$ cat config.mk
export PLATFORM = ihp-sg13g2
export DESIGN_NAME = pll_reset_sequencer_flat
export DESIGN_NICKNAME = d
export VERILOG_FILES = /design/src/rtl/pll_reset_sequencer_if.sv /design/src/rtl/pll_reset_sequencer.sv /design/src/flat_wrapper.sv
export SDC_FILE = /design/constraint.sdc
export NUM_CORES = 1
export LEC_CHECK = 0
export ABC_CLOCK_PERIOD_IN_PS = 1640
export BUFFER_PORTS_ARGS = -buffer_cell sg13g2_buf_1
export CAP_MARGIN = 15
export CORE_ASPECT_RATIO = 1.75
export CORE_MARGIN = 30
export CORE_UTILIZATION = 30
export DETAILED_ROUTE_END_ITERATION = 7
export PLACE_DENSITY = 0.57
export SYNTH_ARGS = -nofsm -noshare
export SYNTH_HDL_FRONTEND = slang
export SYNTH_SLANG_ARGS = --single-unit
$ cat constraint.sdc
create_clock -name clock -period 1.64 [get_ports clock]
set_input_delay 0.082 -clock clock [delete_from_list [all_inputs] [get_ports clock]]
set_output_delay 0.082 -clock clock [all_outputs]
set_load 0.03 [all_outputs]
$ cat src/rtl/pll_reset_sequencer_if.sv
// Signal bundle between the PLL reset sequencer and the PLL / downstream core.
// The master modport is the sequencer; the slave modport is the PLL-and-core side.
interface pll_reset_sequencer_if;
    logic       pll_lock;
    logic       pll_resetb;
    logic       pll_bypass;
    logic       core_reset;
    logic       locked;
    logic [7:0] retry_count;
    logic       fault;

    modport master (
        input  pll_lock,
        output pll_resetb,
        output pll_bypass,
        output core_reset,
        output locked,
        output retry_count,
        output fault
    );

    modport slave (
        output pll_lock,
        input  pll_resetb,
        input  pll_bypass,
        input  core_reset,
        input  locked,
        input  retry_count,
        input  fault
    );
endinterface

$ cat src/rtl/pll_reset_sequencer.sv
// Reset/lock supervisor for one iCE40 PLL, clocked by the PLL reference clock.
// Optional bypass fallback after repeated failures: define PLL_BYPASS_FALLBACK_EN.
module pll_reset_sequencer #(
    parameter int RESET_CYCLES  = 16,
    parameter int LOCK_TIMEOUT  = 4096,
    parameter int STABLE_CYCLES = 256,
    parameter int MAX_RETRIES   = 3
) (
    input  logic                   clock,
    input  logic                   reset,
    pll_reset_sequencer_if.master  bus
);

    localparam int MAX_CYCLES_A = (RESET_CYCLES > LOCK_TIMEOUT) ? RESET_CYCLES : LOCK_TIMEOUT;
    localparam int MAX_CYCLES   = (MAX_CYCLES_A > STABLE_CYCLES) ? MAX_CYCLES_A : STABLE_CYCLES;
    localparam int CW           = $clog2(MAX_CYCLES + 1);

    localparam logic [CW-1:0] RESET_LAST   = CW'(RESET_CYCLES - 1);
    localparam logic [CW-1:0] TIMEOUT_LAST = CW'(LOCK_TIMEOUT - 1);
    localparam logic [CW-1:0] STABLE_LAST  = CW'(STABLE_CYCLES - 1);

    localparam logic [2:0] HOLD      = 3'd0;
    localparam logic [2:0] WAIT_LOCK = 3'd1;
    localparam logic [2:0] STABLE    = 3'd2;
    localparam logic [2:0] RUN       = 3'd3;
`ifdef PLL_BYPASS_FALLBACK_EN
    localparam logic [2:0] FAULT     = 3'd4;
    localparam logic [7:0] RETRY_LIMIT = 8'(MAX_RETRIES);
`endif

    logic          lock_meta;
    logic          lock_s;
    logic [2:0]    state;
    logic [2:0]    state_next;
    logic [CW-1:0] cnt;
    logic [CW-1:0] cnt_next;
    logic [7:0]    retry;
    logic [7:0]    retry_next;
    logic          fail;
    logic          resetb_q;
    logic          core_reset_q;
    logic          locked_q;
    logic          resetb_next;
    logic          core_reset_next;
    logic          locked_next;

    // NOTE: every signal driven here gets a default first, so no path can infer a latch.
    always_comb begin
        state_next = state;
        cnt_next   = cnt + 1'b1;
        retry_next = retry;
        fail       = 1'b0;

        case (state)
            HOLD: begin
                if (cnt == RESET_LAST) begin
                    state_next = WAIT_LOCK;
                    cnt_next   = '0;
                end
            end
            WAIT_LOCK: begin
                // A lock seen on the timeout cycle takes priority over the failure.
                if (lock_s) begin
                    state_next = STABLE;
                    cnt_next   = '0;
                end else if (cnt == TIMEOUT_LAST) begin
                    fail = 1'b1;
                end
            end
            STABLE: begin
                if (!lock_s) begin
                    state_next = WAIT_LOCK;
                    cnt_next   = '0;
                end else if (cnt == STABLE_LAST) begin
                    state_next = RUN;
                    cnt_next   = '0;
                end
            end
            RUN: begin
                cnt_next = cnt;
                if (!lock_s) begin
                    fail = 1'b1;
                end
            end
`ifdef PLL_BYPASS_FALLBACK_EN
            FAULT: begin
                if (cnt == RESET_LAST) begin
                    cnt_next = cnt;
                end
            end
`endif
            default: begin
                state_next = HOLD;
                cnt_next   = '0;
            end
        endcase

        if (fail) begin
            retry_next = (retry == 8'hFF) ? retry : retry + 8'd1;
            cnt_next   = '0;
            state_next = HOLD;
`ifdef PLL_BYPASS_FALLBACK_EN
            if (retry_next == RETRY_LIMIT) begin
                state_next = FAULT;
            end
`endif
        end

        // Outputs are computed from the next state so they register on the same edge as it.
        resetb_next     = (state_next == WAIT_LOCK) || (state_next == STABLE) || (state_next == RUN);
        locked_next     = (state_next == RUN);
        core_reset_next = (state_next != RUN);
`ifdef PLL_BYPASS_FALLBACK_EN
        if (state_next == FAULT) begin
            core_reset_next = !((state == FAULT) && (cnt == RESET_LAST));
        end
`endif
    end

    // NOTE: sequential state uses non-blocking assignments so all flops update from pre-edge values.
    always_ff @(posedge clock or posedge reset) begin
        if (reset) begin
            lock_meta    <= 1'b0;
            lock_s       <= 1'b0;
            state        <= HOLD;
            cnt          <= '0;
            retry        <= 8'd0;
            resetb_q     <= 1'b0;
            core_reset_q <= 1'b1;
            locked_q     <= 1'b0;
        end else begin
            lock_meta    <= bus.pll_lock;
            lock_s       <= lock_meta;
            state        <= state_next;
            cnt          <= cnt_next;
            retry        <= retry_next;
            resetb_q     <= resetb_next;
            core_reset_q <= core_reset_next;
            locked_q     <= locked_next;
        end
    end

`ifdef PLL_BYPASS_FALLBACK_EN
    logic bypass_q;
    logic fault_q;

    always_ff @(posedge clock or posedge reset) begin
        if (reset) begin
            bypass_q <= 1'b0;
            fault_q  <= 1'b0;
        end else begin
            bypass_q <= (state_next == FAULT);
            fault_q  <= (state_next == FAULT);
        end
    end

    assign bus.pll_bypass = bypass_q;
    assign bus.fault      = fault_q;
`else
    assign bus.pll_bypass = 1'b0;
    assign bus.fault      = 1'b0;
`endif

    assign bus.pll_resetb  = resetb_q;
    assign bus.core_reset  = core_reset_q;
    assign bus.locked      = locked_q;
    assign bus.retry_count = retry;

endmodule
$ cat src/flat_wrapper.sv
// flat-port wrapper written by rule: the top's interface ports become plain ports
module pll_reset_sequencer_flat 
#(
    parameter int RESET_CYCLES  = 16,
    parameter int LOCK_TIMEOUT  = 4096,
    parameter int STABLE_CYCLES = 256,
    parameter int MAX_RETRIES   = 3
)
  (clock, reset, bus_pll_lock, bus_pll_resetb, bus_pll_bypass, bus_core_reset, bus_locked, bus_retry_count, bus_fault);
  pll_reset_sequencer_if bus_i ();
  input  logic clock;
  input  logic reset;
  input wire logic [$bits(bus_i.pll_lock)-1:0] bus_pll_lock;
  output wire logic [$bits(bus_i.pll_resetb)-1:0] bus_pll_resetb;
  output wire logic [$bits(bus_i.pll_bypass)-1:0] bus_pll_bypass;
  output wire logic [$bits(bus_i.core_reset)-1:0] bus_core_reset;
  output wire logic [$bits(bus_i.locked)-1:0] bus_locked;
  output wire logic [$bits(bus_i.retry_count)-1:0] bus_retry_count;
  output wire logic [$bits(bus_i.fault)-1:0] bus_fault;
  assign bus_i.pll_lock = bus_pll_lock;
  assign bus_pll_resetb = bus_i.pll_resetb;
  assign bus_pll_bypass = bus_i.pll_bypass;
  assign bus_core_reset = bus_i.core_reset;
  assign bus_locked = bus_i.locked;
  assign bus_retry_count = bus_i.retry_count;
  assign bus_fault = bus_i.fault;
  pll_reset_sequencer #(.RESET_CYCLES(RESET_CYCLES), .LOCK_TIMEOUT(LOCK_TIMEOUT), .STABLE_CYCLES(STABLE_CYCLES), .MAX_RETRIES(MAX_RETRIES)) u_core (.clock(clock), .reset(reset), .bus(bus_i));
endmodule
==> flow_summary.ini <==
[status]
status = finished clean

[cells_and_area]
final_area_mm2 = 0.00279
fill_cells = 581
n_antenna_cell = 0
layout-drive-gt1-share_pct = 3.91
final_common_cell = dfrbpq_1
final_cell_mix = dfrbpq_1 (28), buf_1 (22), nand2_1 (21), a21oi_1 (14)
fin_nets = 184
area_growth_pct = 7.64

[power_and_ir_drop]
powerDensity_mw_per_mm2 = 636
vdd_ir_drop_max_uv = 6540
p_leak_nw = 355

[detailed_routing]
drt_pass1_iterations = 4
viasPerCell = 6.40
wl_per_cell_um = 25.3
drt-initial-drc-count = 101
via_count = 1145
ant_nets = 0
drc = 0
routed_wl_um = 4520

[timing]
fanout_violations = 0
period_minus_slack_ns = 1.36
tightestPinTransition_ns = 0.262
whs_ns = 0.184
setup-violations-final = 0
rsz0062_at_grt = false
final.setup_skew_ns = 0.00224
timing.final.crit_share_pct = 83.1
hold_viol = 0
slew_headroom_pct = 89.6
fmax_mhz = 734
tns_ns = 0
drv_slew = 0

[critical_path]
endpoint_kind = flip-flop
arrival_ns = 1.44
critPathRequiredTime_ns = 1.72
crit_type = flip-flop to flip-flop
start_kind = flip-flop
crit_path_max_fanout = 6

[logic_synthesis]
yosys.area.top_type = dfrbpq_1
yosysUniqueCellTypes = 29
seq_area_frac_synth_pct = 53.0
syn_area_mm2 = 0.00259
synth.top_cell.area_share_pct = 53.0
yosysWarningCount = 1
ys_top_cells_by_area = dfrbpq_1 (53%), nand2_1 (5.9%), a21oi_1 (4.9%), nand4_1 (4.2%), o21ai_1 (3.5%)
synth-seq-cells = 28
netlist_instances = 156
avgSynthCellArea_um2 = 16.6

[place]
io_buffers = 13
place.gp.congestion = 0.474
hpwl_um = 3570
dpl_cell_area_mm2 = 0.00270

[clock_network]
clockBufferDepth = 2
cts-root-buf = buf_4
clock_sinks = 28
htree_levels = 2
cts_tree = done
cts.clk_slew.worst_paths_ns = 0.05
clock_latency_ns = 0.19
cts_made_buffers = 5

[global_routing]
grt_max_degree = 9
grt_pass1_wl_um = 7500
first_global_vias = 1193
gr-total-overflow = 0
antenna_found_initial = 0
grt.total_usage_pct = 2.84

[floorplan]
core_area_mm2 = 0.00842
io-pin-count = 16
dieArea_mm2 = 0.0238
start_util_pct = 30.8
rows = 32
dieWidth_um = 130
tap-cell-count = 0
die_h_um = 183

[run]
maxCapViolCount = 0

[worst_hold_path]
min-delay-path-class = input pin to asynchronous set/reset pin
## repair_timing
| item | in CTS | in global routing |
|---|---|---|
| hold endpoints to repair | 1 | 0 |
| setup buffers | 0 | 0 |
| resized for setup | 0 | 0 |
| hold buffers | 1 | 0 |
## critical path, cell delays in order (launching register included)
cell and delay [ns]:
dfrbpq_1 0.22, nand4_1 0.18, or4_1 0.22, o21ai_1 0.23, buf_1 0.19, and3_1 0.14
a21oi_1 0.05
## final timing paths
| check | cells after the start | endpoint | from | slack (ns) |
|---|---|---|---|---|
| worst max-delay path | 6 | u_core.bus.retry_count[5] | u_core.cnt[10] | 0.28 |
| worst min-delay path | 2 | u_core.bus.retry_count[7] | reset | 0.18 |
| worst max register to register | 6 | u_core.bus.retry_count[5] | u_core.cnt[10] | 0.28 |
| worst min register to register | 0 | u_core.lock_s | u_core.lock_meta | 0.20 |
| max in group asynchronous | 4 | u_core.cnt[11] | reset | 1.01 |
| min in group clock | 0 | u_core.lock_s | u_core.lock_meta | 0.20 |
## state kept, by name, indices dropped and copies added (netlist names)
register / count
u_core.state: 2
u_core.lock_meta: 1
u_core.bus.core_reset: 1
u_core.bus.pll_resetb: 1
u_core.lock_s: 1
u_core.bus.locked: 1
u_core.cnt: 13
u_core.bus.retry_count: 8
## where the power goes
group          switching (W)  internal [W]
Sequential         0.0000735       0.00109
Combinational       0.000245      0.000114
Clock               0.000135      0.000113
## stage by stage
step / utilization (%) / setup WS, ns / std cells / power [W]
floorplan: - / 0.429 / 157 / 0.00142
global placement: 32.0 / 0.306 / 173 / 0.00154
detailed placement: 32.0 / 0.278 / 173 / 0.00154
CTS: 33.1 / 0.266 / 179 / 0.00179
global route: 33.1 / 0.152 / 179 / 0.00186
finish: 33.1 / 0.277 / 179 / 0.00177
## synthesized netlist by cell type
| cell | number |
|---|---|
| nand3_1 | 7 |
| or4_1 | 1 |
| buf_1 | 4 |
| and4_2 | 1 |
| dfrbpq_1 | 28 |
| inv_1 | 9 |
| nor2_1 | 6 |
| or2_1 | 2 |
| nor4_1 | 2 |
| a221oi_1 | 2 |
| nand3b_1 | 1 |
| buf_4 | 2 |
| a21oi_1 | 14 |
| or3_2 | 1 |
| tielo | 1 |
| nand2b_1 | 6 |
| and4_1 | 2 |
| xnor2_1 | 3 |
| nand2_1 | 21 |
| mux2_1 | 2 |
| xor2_1 | 3 |
| nand4_1 | 10 |
| a21o_1 | 1 |
| and2_1 | 6 |
| and3_1 | 4 |
| nor3_1 | 4 |
| o21ai_1 | 10 |
| nor2b_1 | 2 |
| a22oi_1 | 1 |
## cells by family after synthesis
family	share of synthesized area, %
AOI/OAI and AO/OA	10.4
xor gates and xnor gates	3.36
and+or+nand+nor	27.4
other	0.280
DFF	53.0
muxes	1.40
buffers and inverters	4.13
## metal layers
layer	GRT usage, %	vias to the layer above	wire, µm
Metal4	0	0	99
Metal2	8.49	517	2900
Metal3	3.50	14	1530
Metal1	-	614	-
Metal5	0	-	0
## layout make-up
cell class | instances | area (µm²) | share of cell area [%]
Tie cell | 2 | 14.5 | 0.521
Clock buffer | 5 | 72.6 | 2.60
Inverter | 9 | 49.0 | 1.76
Multi-Input combinational cell | 112 | 1100 | 39.6
Sequential cell | 28 | 1370 | 49.2
Timing Repair Buffer | 23 | 176 | 6.32
Power figures use the tool's default switching activity.
